**config.mk**
```make
export PLATFORM = asap7
export DESIGN_NAME = data_mem_rmw_ctrl
export DESIGN_NICKNAME = d
export VERILOG_FILES = /design/src/rtl/data_mem_rmw_ctrl.sv
export SDC_FILE = /design/constraint.sdc
export NUM_CORES = 1
export LEC_CHECK = 0
export BUFFER_PORTS_ARGS = -buffer_cell BUFx3_ASAP7_75t_R
export CAP_MARGIN = 20
export CELL_PAD_IN_SITES_DETAIL_PLACEMENT = 1
export CELL_PAD_IN_SITES_GLOBAL_PLACEMENT = 1
export CORE_ASPECT_RATIO = 0.8
export CORE_MARGIN = 0.75
export CORE_UTILIZATION = 40
export CORNER = WC
export CTS_BUF_LIST = BUFx2_ASAP7_75t_R
export CTS_CLUSTER_SIZE = 8
export DETAILED_ROUTE_END_ITERATION = 8
export PLACE_DENSITY = 0.83
export SETUP_SLACK_MARGIN = 5.0
export SLEW_MARGIN = 20
export SYNTH_ARGS = -nofsm -noshare
export SYNTH_HDL_FRONTEND = slang
export SYNTH_SLANG_ARGS = --single-unit
export TNS_END_PERCENT = 100
```
**constraint.sdc**
```tcl
# times in ps, capacitances in fF
create_clock -name clk -period 1160 [get_ports clk]
set_input_delay 0 -clock clk [delete_from_list [all_inputs] [get_ports clk]]
set_output_delay 0 -clock clk [all_outputs]
set_load 1 [all_outputs]
```
**src/rtl/data_mem_rmw_ctrl.sv**
```systemverilog
// data_mem_rmw_ctrl: load/store front end for a word-wide synchronous RAM,
// doing read-modify-write for byte and halfword stores.
module data_mem_rmw_ctrl (
    input  logic        clk,
    input  logic        rst,
    input  logic        req_valid,
    output logic        req_ready,
    input  logic        req_write,
    input  logic [31:0] req_addr,
    input  logic [31:0] req_wdata,
    input  logic [3:0]  req_sign_mask,
    output logic        rsp_valid,
    output logic [31:0] rsp_rdata,
    output logic        rsp_err,
    output logic [29:0] mem_addr,
    output logic        mem_rd,
    input  logic [31:0] mem_rdata,
    output logic        mem_wr,
    output logic [31:0] mem_wdata
);
    localparam logic [2:0] IDLE  = 3'd0;
    localparam logic [2:0] READ  = 3'd1;
    localparam logic [2:0] WAIT  = 3'd2;
    localparam logic [2:0] WRITE = 3'd3;
    localparam logic [2:0] RSP   = 3'd4;

    logic [2:0]  state;
    logic [31:0] addr, wdata, data, lane, load_val, merged;
    logic [3:0]  mask;
    logic        write, err, bad;

    always_comb begin
        bad = !(req_sign_mask[2:0] == 3'b001 || req_sign_mask[2:0] == 3'b011 || req_sign_mask[2:0] == 3'b111)
            || (req_sign_mask[2:0] == 3'b011 && req_addr[0])
            || (req_sign_mask[2:0] == 3'b111 && req_addr[1:0] != 2'b00);
        lane = mem_rdata >> {addr[1:0], 3'b000};
        load_val = mask[1] ? (mask[2] ? lane : {{16{mask[3] & lane[15]}}, lane[15:0]})
                           : {{24{mask[3] & lane[7]}}, lane[7:0]};
        merged = data;
        if (mask[1])
            merged[{addr[1], 4'b0000} +: 16] = wdata[15:0];
        else
            merged[{addr[1:0], 3'b000} +: 8] = wdata[7:0];
    end

    always_ff @(posedge clk) begin
        if (rst) begin
            state     <= IDLE;
            rsp_rdata <= '0;
            err       <= 1'b0;
            addr      <= '0;
            wdata     <= '0;
            data      <= '0;
            mask      <= '0;
            write     <= 1'b0;
        end else begin
            case (state)
                IDLE: if (req_valid) begin
                    addr  <= req_addr;
                    wdata <= req_wdata;
                    mask  <= req_sign_mask;
                    write <= req_write;
                    err   <= bad;
                    if (bad) rsp_rdata <= '0;
                    state <= bad ? RSP : (req_write && req_sign_mask[2:0] == 3'b111) ? WRITE : READ;
                end
                READ: state <= WAIT;
                WAIT: begin
                    data  <= mem_rdata;
                    state <= write ? WRITE : RSP;
                    if (!write) rsp_rdata <= load_val;
                end
                WRITE: begin
                    rsp_rdata <= '0;
                    state     <= RSP;
                end
                RSP: begin
                    err   <= 1'b0;
                    state <= IDLE;
                end
                default: state <= IDLE;
            endcase
        end
    end

    // Moore outputs: strobes and address are zero outside READ/WRITE
    assign req_ready = state == IDLE;
    assign mem_rd    = state == READ;
    assign mem_wr    = state == WRITE;
    assign rsp_valid = state == RSP;
    assign rsp_err   = rsp_valid & err;
    assign mem_addr  = (mem_rd | mem_wr) ? addr[31:2] : '0;
    assign mem_wdata = mem_wr ? (mask[2] ? wdata : merged) : '0;
endmodule

```
=== Word-level counts from Yosys, hierarchy flattened ===
Index checks and enable logic that the tools add are counted.
W data, S select, Z words.

* Add/subtract/negate cells: 2
* Equal/unequal tests: 10
* Shift-type cells: 5
* Muxes and demuxes: 19
* Bitwise logic cells: 4
* Reductions and logical operators: 15

{| class="wikitable"
|+ Operators with widths
! kind !! number
|-
| $mux W32 || 8
|-
| $pmux W32 S3 || 1
|-
| $bwmux W32 || 2
|-
| $shift A16 B7 Y32 const A || 1
|-
| $shift A8 B7 Y32 const A || 1
|-
| $shiftx A16 B7 Y32 || 1
|-
| $shiftx A8 B7 Y32 || 1
|-
| $shr A32 B5 Y32 || 1
|-
| $mux W30 || 1
|-
| $neg A5 Y7 || 2
|-
| $pmux W3 S4 || 1
|-
| $eq A3 B2 Y1 const B || 3
|-
| $mux W3 || 3
|-
| $eq A3 B1 Y1 const B || 2
|-
| $eq A3 B3 Y1 const B || 2
|-
| $logic_or A1 B1 Y1 || 4
|-
| $ne A2 B2 Y1 const B || 2
|-
| $reduce_and A2 Y1 || 2
|-
| $reduce_and A4 Y1 || 1
|-
| $reduce_bool A2 Y1 || 2
|-
| $and A1 B1 Y1 || 3
|-
| $logic_and A1 B1 Y1 || 3
|-
| $logic_not A3 Y1 || 1
|-
| $reduce_bool A3 Y1 || 1
|-
| other kinds (6) || 6
|}

* Flip-flop bits (word level): 137
* Bits of input ports: 104
* Output and inout bits: 99

=== Logic depth before layout (Yosys ltp) ===
Gate-level depths: netlist of the first run.

* Depth after elaboration: 9
* Gate-level depth with buffers: 10
* Mapped depth without buffers: 5

=== Worst setup path before layout of the first run ===
OpenSTA, ideal clock, no wires.

* Kind: register to register
* Start point: reg state[0]
* End point: reg rsp_rdata[16]
* Setup time: 10.9 ps
* Arrival time: 402.1 ps
* Slack: 747.0 ps
* Cell stages (with the launch flop): 8
* Buffers on the path: 2
* Period minus slack after synthesis: 413.0 ps
* Path through: DFFHQNx1 -> INVx1 -> OA21x2 -> AND2x2 -> BUFx3 -> OA21x2 -> BUFx3 -> AO33x2

* Word-level cells in the longest chain between the ends: 3
* Elaborated cells on any way between the ends: 9

{| class="wikitable"
|+ RTL lines
! element !! RTL line !! RTL
|-
| start, declared || 27 || <nowiki>logic [2:0] state;</nowiki>
|-
| start signal, assigned || 65 || <nowiki>state <= bad ? RSP : (req_write && req_sign_mask[2:0] == 3'b111) ? WRITE : READ;</nowiki>
|-
| start signal, assigned || 70 || <nowiki>state <= write ? WRITE : RSP;</nowiki>
|-
| $eq A3 B2 Y1 / $logic_not A3 Y1 (equally long branches) || 57 || <nowiki>case (state)</nowiki>
|-
| $ne A2 B2 Y1 (no line) (tied with other cells) || -- ||
|-
| $reduce_and A4 Y1 (no line) || -- ||
|-
| end signal, assigned || 71 || <nowiki>if (!write) rsp_rdata <= load_val;</nowiki>
|-
| end, declared || 13 || <nowiki>output logic [31:0] rsp_rdata,</nowiki>
|}

Several ways; a longest one is shown, not always the timed one.
A chain may end at the register's enable or synchronous reset.

=== Final worst setup path of the first run ===
* Start point: reg mask[1]
* End point: out mem_wdata[17]

* Word-level cells in the longest chain between the ends: 3

{| class="wikitable"
|+ RTL lines
! element !! RTL line !! RTL
|-
| start, declared || 29 || <nowiki>logic [3:0] mask;</nowiki>
|-
| start signal, assigned || 61 || <nowiki>mask <= req_sign_mask;</nowiki>
|-
| $mux W32 || 40 || <nowiki>if (mask[1])</nowiki>
|-
| $mux W32 (2 in series) || 93 || <nowiki>assign mem_wdata = mem_wr ? (mask[2] ? wdata : merged) : '0;</nowiki>
|-
| end, declared || 19 || <nowiki>output logic [31:0] mem_wdata</nowiki>
|}

Every way passes these cells.

==> flow_summary.yaml, run 1 <==
status:
  status: "complete, but fails checks"
  violations: "hold timing"
global_routing:
  grt_start_max_net_pins: 115
  grtUsageTotal: 0.119
  global_route.overflow_total: 0
  grt_first_pass_wirelength_mm: 5.08
  number_of_global_route_vias_before_repair: 9460
cells_and_area:
  layout.core_utilization: 0.576
  nFillCells: 2188
  antenna_cells: 0
  areaGrowthSynthToFinish_pct: 40.6
  layout_commonest_cell: "BUFx2_ASAP7_75t_R"
  nNetsFinal: 1579
  final_cell_mix: "BUFx2_ASAP7_75t_R, BUFx3_ASAP7_75t_R, OA211x2_ASAP7_75t_R"
  drive_above_1_share: 0.656
setup_path:
  crit_buf_inv: 3
  critPathTopFamily: "buffers and inverters"
  setup.worst_path.end_class: "primary output"
  critical_path.slowest_cell: "INVx1_ASAP7_75t_R"
  critical_path.max_stage_delay_ps: 131
  cp_max_fo: 36
  worstPathCellList: "BUFx2, INVx1, OA21x2, OR2x2, OA211x2, AOI211x1, BUFx3"
  cp.arrival_ps: 713
  setup.worst_path.start_class: "register"
  worst_ep_required_time_ps: 1160
  critical_path_class: "reg -> out"
synthesis:
  synth_top_area_cell: "DFFHQNx1_ASAP7_75t_R"
  syn_nets: 1062
  post_synth_main_area_contributors: "DFFHQNx1_ASAP7_75t_R, OA211x2_ASAP7_75t_R, BUFx2_ASAP7_75t_R, NAND2x1_ASAP7_75t_R, NOR2x1_ASAP7_75t_R"
  synth_warnings: 1
  avgSynthCellArea_um2: 0.120
  seq_area_frac_synth: 0.345
  synthesis.area_um2: 115
  synth.lib_cells_used.distinct: 29
  yosys_register_bits: 136
  synth_top_cell_area_share: 0.345
  syn_inst: 958
route:
  postRouteAntennaNets: 0
  initialDrtViolationCount: 354
  drt_drc_violations_left: 0
  first_pass_iters: 5
  detailroute.via_count: 11500
  postRouteWirelength_mm: 4.07
  avgViaCountPerCell: 7.18
  route.detailed.wl_per_inst_um: 2.54
die:
  core-area_um2: 281
  design.portCount: 203
  die-height_um: 16.7
  initial_core_util: 0.410
  placementRows: 55
  fp.dieArea_um2: 341
  die_width_um: 20.5
power_and_ir_drop:
  pwr_density_cell_nw_per_um2: 1750
  ir_drop_v: 0.000759
  post-layout-total-power_uw: 283
  leakage_uw: 2.29
timing:
  worst_slew_pin_slew_ps: 222
  rsz_0062_raised_after_global_routing: "no"
  achievable-frequency_mhz: 1400
  final_period_minus_worst_setup_slack_ps: 713
  hold_ws_ps: -14.7
  fin_hold_viols: 11
  slew_viol_final: 0
  totalNegativeSetupSlack_ps: 0
  relSlewSlack: 0.307
  finalSetupViolations: 0
  final.setup_skew_ps: 12.2
  layout_worst_path_cycle_share: 0.614
clock_tree:
  clk_pin_slew_worst_paths_ps: 67
  number_of_buffers_inserted_during_clock_tree_synthesis: 17
  cts-root-buf: "BUFx2_ASAP7_75t_R"
  worstSkewPairLatency_ps: 134
  numClockSinks: 136
  buffers_from_clock_root_to_sink_at_most: 2
  ctsHtreeMaxLevel: 4
  tritoncts: "done"
run:
  max-cap-violations: 0
hold_path:
  hold_path.class: "in -> reg"
placed_design:
  port_buffer_cells: 202
  detailedPlacementHpwl_mm: 2.18
  routability_driven_placement_congestion_ratio: 0.573
cell families after synthesis:
logic type / Yosys count / synth area share
AO/OA/AOI/OAI: 303 / 0.306
buffers and inverters: 278 / 0.164
AND/OR/NAND/NOR: 241 / 0.185
flip-flops: 136 / 0.345
through the flow:
step	instances	instance area, µm²	hold WS, ps	worst slack [ps]
final	1598	162	-14.7	447
after global routing	1598	162	-27.3	413
after CTS	1323	140	-98.6	393
after detailed placement	1070	121	52.9	534
after global placement	1070	121	52.6	543
after floorplan	958	115	44.0	747
registers in the layout, indices dropped and copies added, names as in the netlist:
name       cells
addr          32
data          32
rsp_rdata     32
wdata         32
mask           3
state          3
err            1
write          1
synthesized netlist by cell type (all sizes together):
master,n
AND2,22
AND3,21
AND4,4
AND5,1
AO21,57
AO211,3
AO221,15
AO31,1
AO32,9
AO33,16
AOI21,4
AOI211,8
BUF,208
DFFHQN,136
INV,70
NAND2,96
NOR2,74
OA21,34
OA211,139
OA33,7
OAI21,10
OR2,9
OR3,13
OR4,1
layer usage:
layer	vias to the layer above	GRT usage	routed length (µm)
M1	4259	-	-
M2	6173	0.278	1380
M3	889	0.227	2060
M4	158	0.0451	480
M5	0	0.0339	141
M6	0	0	0
M7	-	0	0
final cells by class:
class                           count  area, µm²  area share
Clock buffer                       17       1.24     0.00767
Tap cell                          110       3.21      0.0198
Clock inverter                     15       2.08      0.0129
Timing Repair Buffer              706       55.8       0.345
Multi-Input combinational cell    544       56.5       0.349
Sequential cell                   136       39.7       0.246
Inverter                           70       3.13      0.0194
worst register-to-register path: stages (launching register included):
cell,delay [ps]
DFFHQNx1_ASAP7_75t_R,149
AND3x1_ASAP7_75t_R,77
NAND2x2_ASAP7_75t_R,22
AOI21x1_ASAP7_75t_R,83
NOR2x1_ASAP7_75t_R,142
AO33x2_ASAP7_75t_R,99
BUFx2_ASAP7_75t_R,32
path summary, 6_finish.rpt:
check / end / start / depth (start not counted) / slack [ps]
setup / recovery: mem_wdata[17] / mask[1]$_SDFFE_PP0P_ / 7 / 447
hold / removal: wdata[5]$_SDFFE_PP0P_ / req_wdata[5] / 5 / -15
hold reg to reg: rsp_rdata[9]$_SDFFE_PP0P_ / rsp_rdata[9]$_SDFFE_PP0P_ / 2 / 102
setup reg to reg: rsp_rdata[27]$_SDFFE_PP0P_ / state[2]$_SDFFE_PP0P_ / 6 / 565
timing repair:
item | CTS | global route
endpoints found under the setup margin | 0 | 0
endpoints found under the hold margin | 136 | 136
gates resized for setup | 0 | 0
hold buffers | 221 | 267
setup buffers | 0 | 0
power by group:
group          switching (µW)  internal [µW]
combinational            40.1           48.6
clock                    48.6           18.6
sequential               6.92            118
total                    95.7            185
Note: power is estimated with default switching activity, not from simulation.
==> run 2, diff against run 1 <==
--- a/config.mk
+++ b/config.mk
@@ -11,12 +11,12 @@
 export CELL_PAD_IN_SITES_GLOBAL_PLACEMENT = 1
 export CORE_ASPECT_RATIO = 0.8
 export CORE_MARGIN = 0.75
-export CORE_UTILIZATION = 40
+export CORE_UTILIZATION = 39
 export CORNER = WC
 export CTS_BUF_LIST = BUFx2_ASAP7_75t_R
 export CTS_CLUSTER_SIZE = 8
 export DETAILED_ROUTE_END_ITERATION = 8
-export PLACE_DENSITY = 0.83
+export PLACE_DENSITY = 0.84
 export SETUP_SLACK_MARGIN = 5.0
 export SLEW_MARGIN = 20
 export SYNTH_ARGS = -nofsm -noshare
==> constraint.sdc (replaced) <==
# times in ps, capacitances in fF
create_clock -name clk -period 620 [get_ports clk]
set_input_delay 0 -clock clk [delete_from_list [all_inputs] [get_ports clk]]
set_output_delay 0 -clock clk [all_outputs]
set_load 1 [all_outputs]
==> run 2 against run 1 <==
Net effect:
- the flow now finishes without violations
- combinational power is 82% higher
- sequential share of layout area is 0.62 points higher
- global-route usage is 0.56 points lower
- wire length is 4.3% lower
- largest cell class unchanged
==> flow_summary.yaml, run 2 (synthesis gave the netlist of run 1 again) <==
global_routing:
  grt_start_max_net_pins: 79
  number_of_global_route_vias_before_repair: 9281
  global_route.overflow_total: 0
  grtUsageTotal: 0.114
  grt_first_pass_wirelength_mm: 4.96
power_and_ir_drop:
  pwr_density_cell_nw_per_um2: 3220
  ir_drop_v: 0.00112
  leakage_uw: 2.23
die:
  die-height_um: 16.9
  fp.dieArea_um2: 349
  core-area_um2: 290
  initial_core_util: 0.397
  placementRows: 56
  design.portCount: 203
  die_width_um: 20.7
cells_and_area:
  finish.cell_count_without_fillers: 1570
  layout_commonest_cell: "BUFx2_ASAP7_75t_R"
  layout.core_utilization: 0.544
  antenna_cells: 0
  areaGrowthSynthToFinish_pct: 37.2
  final_cell_mix: "BUFx2_ASAP7_75t_R, BUFx3_ASAP7_75t_R, OA211x2_ASAP7_75t_R"
  drive_above_1_share: 0.651
  nNetsFinal: 1549
timing:
  layout_worst_path_cycle_share: 0.958
  finalSetupViolations: 0
  fin_hold_viols: 0
  final.setup_skew_ps: 10.6
  relSlewSlack: 0.224
  final_period_minus_worst_setup_slack_ps: 594
  achievable-frequency_mhz: 1680
  worst_slew_pin_slew_ps: 248
  rsz_0062_raised_after_global_routing: "no"
  worst_case_setup_margin_in_the_final_layout_ps: 26.2
  slew_viol_final: 0
  totalNegativeSetupSlack_ps: 0
setup_path:
  critical_path.slowest_cell: "DFFHQNx2_ASAP7_75t_R"
  setup.worst_path.end_class: "primary output"
  worstPathCellList: "INVx2, OA21x2, OA21x2, NAND2x1, OA211x2, BUFx3"
  critical_path_class: "reg -> out"
  critical_path.max_stage_delay_ps: 123
  r2r-end: "rsp_rdata[0]$_SDFFE_PP0P_"
  endpoint: "mem_wdata[5]"
  worst_path_most_repeated_cell: "OA21x2_ASAP7_75t_R"
  reg2reg_depth: 10
  cp.arrival_ps: 594
  timing.critical_path.from: "addr[1]$_SDFFE_PP0P_"
  worst_ep_required_time_ps: 620
  r2r_setup_slack_ps: 37
  cp_max_fo: 15
  r2r-start: "addr[0]$_SDFFE_PP0P_"
  setup.worst_path.start_class: "register"
route:
  m4RoutedLength_um: 418
  detailroute.via_count: 11200
  initialDrtViolationCount: 423
  drt_drc_violations_left: 0
  avgViaCountPerCell: 7.15
  postRouteWirelength_mm: 3.89
  route.detailed.wl_per_inst_um: 2.48
  first_pass_iters: 5
  routedLengthm2_mm: 1.41
  route.m3.wl_mm: 1.94
  postRouteAntennaNets: 0
clock_tree:
  tritoncts: "done"
  clk_pin_slew_worst_paths_ps: 60
  numClockSinks: 136
  buffers_from_clock_root_to_sink_at_most: 2
  number_of_buffers_inserted_during_clock_tree_synthesis: 17
  worstSkewPairLatency_ps: 133
  cts-root-buf: "BUFx2_ASAP7_75t_R"
  ctsHtreeMaxLevel: 4
placed_design:
  detailedPlacementHpwl_mm: 2.24
  port_buffer_cells: 202
  routability_driven_placement_congestion_ratio: 0.612
  placed_cells: 1077
  dpl_worst_slack_ps: 91.2
status:
  status: "finished clean"
run:
  max-cap-violations: 0
hold_path:
  hold_path.class: "in -> reg"
## run 2: changes by cell type in the layout (fill, tap and decap cells not counted), moves of 3 or more
cell / before / now
BUFx3_ASAP7_75t_R: 202 / 206
INVx3_ASAP7_75t_R: 4 / 7
CKINVDCx5p33_ASAP7_75t_R: 3 / 0
INVx2_ASAP7_75t_R: 2 / 8
INVx5_ASAP7_75t_R: 5 / 1
BUFx2_ASAP7_75t_R: 511 / 482
## run 2: repair_timing
| item | in CTS | in global routing |
|---|---|---|
| endpoints found under the setup margin | 33 | 24 |
| endpoints found under the hold margin | 136 | 136 |
| setup buffers | 0 | 2 |
| resized for setup | 4 | 2 |
| gates cloned | 1 | 0 |
| hold buffers | 227 | 229 |
## run 2: worst max-delay path, delay by kind of cell, from the launching register on
family	cells	cell delay, ps
buffers and inverters	2	94
and+or+nand+nor	1	21
AOI/OAI and AO/OA	3	215
DFF	1	123
## run 2: final cells by class
cell class                      count  area [µm²]
Fill cell                        2195         132
Multi-Input combinational cell    545        56.6
Timing Repair Buffer              675        52.7
Sequential cell                   136        39.7
Tap cell                          112        3.27
Inverter                           70        3.16
Clock buffer                       17        1.24
Clock inverter                     15        1.06
## run 2: how the worst min path moves through the flow
stage / from / slack (ps) / cells after the start / endpoint
2_1_floorplan: rst / 44 / 2 / rsp_rdata[22]$_SDFFE_PP0P_
3_3_place_gp: req_addr[13] / 54 / 2 / addr[13]$_SDFFE_PP0P_
3_5_place_dp: rst / 53 / 2 / rsp_rdata[7]$_SDFFE_PP0P_
4_1_cts: req_addr[1] / -95 / 2 / addr[1]$_SDFFE_PP0P_
5_1_grt: req_addr[20] / 0.1 / 6 / addr[20]$_SDFFE_PP0P_
6_report: req_wdata[17] / 10 / 6 / wdata[17]$_SDFFE_PP0P_
## run 2: report_power, final
part | switching, µW | internal [µW] | total (µW)
registers | 11.8 | 221 | 233
clock network | 80.9 | 29.3 | 110
logic | 75.2 | 87.6 | 165
total | 168 | 338 | 508
## run 2: stage by stage
step / hold slack, ps / total power, µW / instance area, µm²
6_report: 9.64 / 508 / 158
5_1_grt: 0.103 / 521 / 158
4_1_cts: -94.9 / 482 / 140
3_5_place_dp: 52.5 / 356 / 121
3_3_place_gp: 53.8 / 355 / 121
2_1_floorplan: 44.0 / 344 / 115
## run 2: per-layer routing
| metal | part of all wire | track usage | vias up |
|---|---|---|---|
| M4 | 0.11 | 0.0442 | 155 |
| M1 | - | - | 4201 |
| M2 | 0.36 | 0.264 | 6042 |
| M7 | 0 | 0 | - |
| M6 | 0 | 0 | 0 |
| M3 | 0.50 | 0.215 | 825 |
| M5 | 0.032 | 0.0318 | 0 |
==> run 3, diff against run 2 <==
--- a/config.mk
+++ b/config.mk
@@ -5,7 +5,7 @@
 export SDC_FILE = /design/constraint.sdc
 export NUM_CORES = 1
 export LEC_CHECK = 0
-export BUFFER_PORTS_ARGS = -buffer_cell BUFx3_ASAP7_75t_R
+export BUFFER_PORTS_ARGS = -buffer_cell BUFx2_ASAP7_75t_R
 export CAP_MARGIN = 20
 export CELL_PAD_IN_SITES_DETAIL_PLACEMENT = 1
 export CELL_PAD_IN_SITES_GLOBAL_PLACEMENT = 1
==> run 3 against run 2 <==
Net effect:
- via count is 2.1% lower
- combinational power is 5% lower
- clock skew is 0.92 ps higher
- critical path depth stayed put
- sequential power hardly changed
- largest power group unchanged
- non-clock buffer count is 26 lower
- wire length is 2.0% lower
- design area is 3.3% lower
- die area stayed put
- hold slack better by 3.7 ps
==> flow_summary.yaml, run 3 (synthesis gave the netlist of run 1 again) <==
status:
  status: "finished clean"
cells_and_area:
  nFillCells: 2234
  nNetsFinal: 1522
  layout_commonest_cell: "BUFx2_ASAP7_75t_R"
  drive_above_1_share: 0.644
  final_cell_mix: "BUFx2_ASAP7_75t_R, OA211x2_ASAP7_75t_R, DFFHQNx1_ASAP7_75t_R"
  antenna_cells: 0
  areaGrowthSynthToFinish_pct: 32.6
route:
  postRouteWirelength_mm: 3.82
  avgViaCountPerCell: 7.12
  initialDrtViolationCount: 408
  route.m3.wl_mm: 1.89
  detailroute.via_count: 11000
  first_pass_iters: 4
  m4RoutedLength_um: 441
  route.detailed.wl_per_inst_um: 2.47
  postRouteAntennaNets: 0
  routedLengthm2_mm: 1.36
  drt_drc_violations_left: 0
power_and_ir_drop:
  power.share.clock: 0.226
  combinational_power_share: 0.311
  sw_frac: 0.331
  pwr_density_cell_nw_per_um2: 3310
  leakage_uw: 2.04
  power.switching_uw: 167
  ir_drop_v: 0.00122
  post-layout-total-power_uw: 504
  cell_internal_pwr_uw: 335
  p_seq_frac: 0.463
placed_design:
  dpl_worst_slack_ps: 83.1
  detailedPlacementHpwl_mm: 2.22
  routability_driven_placement_congestion_ratio: 0.610
  port_buffer_cells: 202
timing:
  fin_hold_viols: 0
  rsz_0062_raised_after_global_routing: "no"
  totalNegativeSetupSlack_ps: 0
  layout_worst_path_cycle_share: 0.947
  slew_viol_final: 0
  hold_ws_ps: 13.3
  finalSetupViolations: 0
  final.setup_skew_ps: 11.6
  worst_case_setup_margin_in_the_final_layout_ps: 32.8
  achievable-frequency_mhz: 1700
  relSlewSlack: 0.177
  worst_slew_pin_slew_ps: 263
  final_period_minus_worst_setup_slack_ps: 587
setup_path:
  worstPathCellList: "INVx3, OA21x2, OA211x2, OAI21x1, OA211x2, BUFx2"
  setup.worst_path.end_class: "primary output"
  worst_ep_required_time_ps: 620
  critical_path.max_stage_delay_ps: 135
  critical_path_class: "reg -> out"
  r2r-start: "state[2]$_SDFFE_PP0P_"
  cp.arrival_ps: 587
  r2r_setup_slack_ps: 89
  setup.worst_path.start_class: "register"
  cp_max_fo: 25
  critical_path.slowest_cell: "DFFHQNx2_ASAP7_75t_R"
  worst_path_most_repeated_cell: "OA211x2_ASAP7_75t_R"
  reg2reg_depth: 5
  r2r-end: "rsp_rdata[26]$_SDFFE_PP0P_"
die:
  placementRows: 56
  die_width_um: 20.7
  die-height_um: 16.9
  core-area_um2: 290
  design.portCount: 203
  initial_core_util: 0.397
  fp.dieArea_um2: 349
run:
  max-cap-violations: 0
clock_tree:
  clk_pin_slew_worst_paths_ps: 61
  buffers_from_clock_root_to_sink_at_most: 2
  ctsHtreeMaxLevel: 4
  tritoncts: "done"
  number_of_buffers_inserted_during_clock_tree_synthesis: 17
  cts-root-buf: "BUFx2_ASAP7_75t_R"
  numClockSinks: 136
  worstSkewPairLatency_ps: 133
global_routing:
  global_route.overflow_total: 0
  grtUsageTotal: 0.114
  number_of_global_route_vias_before_repair: 9326
  grt_start_max_net_pins: 83
  grt_first_pass_wirelength_mm: 4.95
hold_path:
  hold_path.class: "in -> reg"
  hp-start: "req_addr[27]"
  min_delay_path_depth: 6
  worst_hold_path.endpoint: "addr[27]$_SDFFE_PP0P_"
-- run 3: cell count changes in the layout (fill, tap and decap cells not counted) --
cell	delta
INVx3_ASAP7_75t_R	+1
INVx4_ASAP7_75t_R	-2
BUFx3_ASAP7_75t_R	-202
INVx6_ASAP7_75t_R	+1
OA21x2_ASAP7_75t_R	-1
BUFx2_ASAP7_75t_R	+180
INVx2_ASAP7_75t_R	-3
INVx5_ASAP7_75t_R	+1
BUFx12f_ASAP7_75t_R	-2
-- run 3: cell type report --
class                           instances  area [µm²]  area share
Timing Repair Buffer                  649        47.5       0.311
Sequential cell                       136        39.7       0.260
Tap cell                              112        3.27      0.0214
Clock buffer                           19        1.39     0.00908
Clock inverter                         13        1.01     0.00660
Multi-Input combinational cell        544        56.5       0.371
Inverter                               70        3.16      0.0207
-- run 3: worst max path at each step --
stage	from	end	slack, ps	cells past startpoint
after detailed placement	state[2]$_SDFFE_PP0P_	rsp_rdata[26]$_SDFFE_PP0P_	83	5
after global placement	state[2]$_SDFFE_PP0P_	rsp_rdata[29]$_SDFFE_PP0P_	94	5
after floorplan	state[0]$_SDFFE_PP0P_	rsp_rdata[16]$_SDFFE_PP0P_	207	7
final	addr[0]$_SDFFE_PP0P_	mem_wdata[24]	33	6
after CTS	addr[0]$_SDFFE_PP0P_	mem_wdata[24]	11	6
after global routing	addr[0]$_SDFFE_PP0P_	mem_wdata[24]	11	6
-- run 3: power by group through the flow --
stage          Clock, µW  Combinational [µW]  Sequential [µW]
5_1_grt              120                 163              234
2_1_floorplan          0                 106              238
6_report             114                 157              233
3_3_place_gp           0                 111              241
3_5_place_dp           0                 111              241
4_1_cts              113                 134              233
-- run 3: repair_timing --
| item | CTS | global route |
|---|---|---|
| endpoints found under the setup margin | 25 | 16 |
| gates resized for setup | 3 | 3 |
| pin swaps | 0 | 1 |
| hold buffers | 225 | 206 |
| gates cloned | 0 | 0 |
| hold endpoints to repair | 136 | 136 |
| setup buffers | 0 | 3 |
-- run 3: metrics by stage --
stage                     instances  cell area (µm²)   util
final                          1543              152  0.526
after global routing           1543              152  0.526
after CTS                      1334              137  0.473
after detailed placement       1077              118  0.408
after global placement         1077              118  0.408
after floorplan                 958              115      -
-- run 3: worst max-delay path, delay by kind of cell, from the launching register on --
kind	cells	cell delay (ps)
DFF	1	135
AOI/OAI and AO/OA	4	206
buffers and inverters	2	107
-- run 3: metal layers --
metal / global-route usage / share of wire / vias up
M7: 0 / 0 / -
M6: 0 / 0 / 0
M5: 0.0252 / 0.032 / 0
M4: 0.0465 / 0.12 / 166
M3: 0.222 / 0.50 / 779
M2: 0.262 / 0.36 / 5893
M1: - / - / 4145
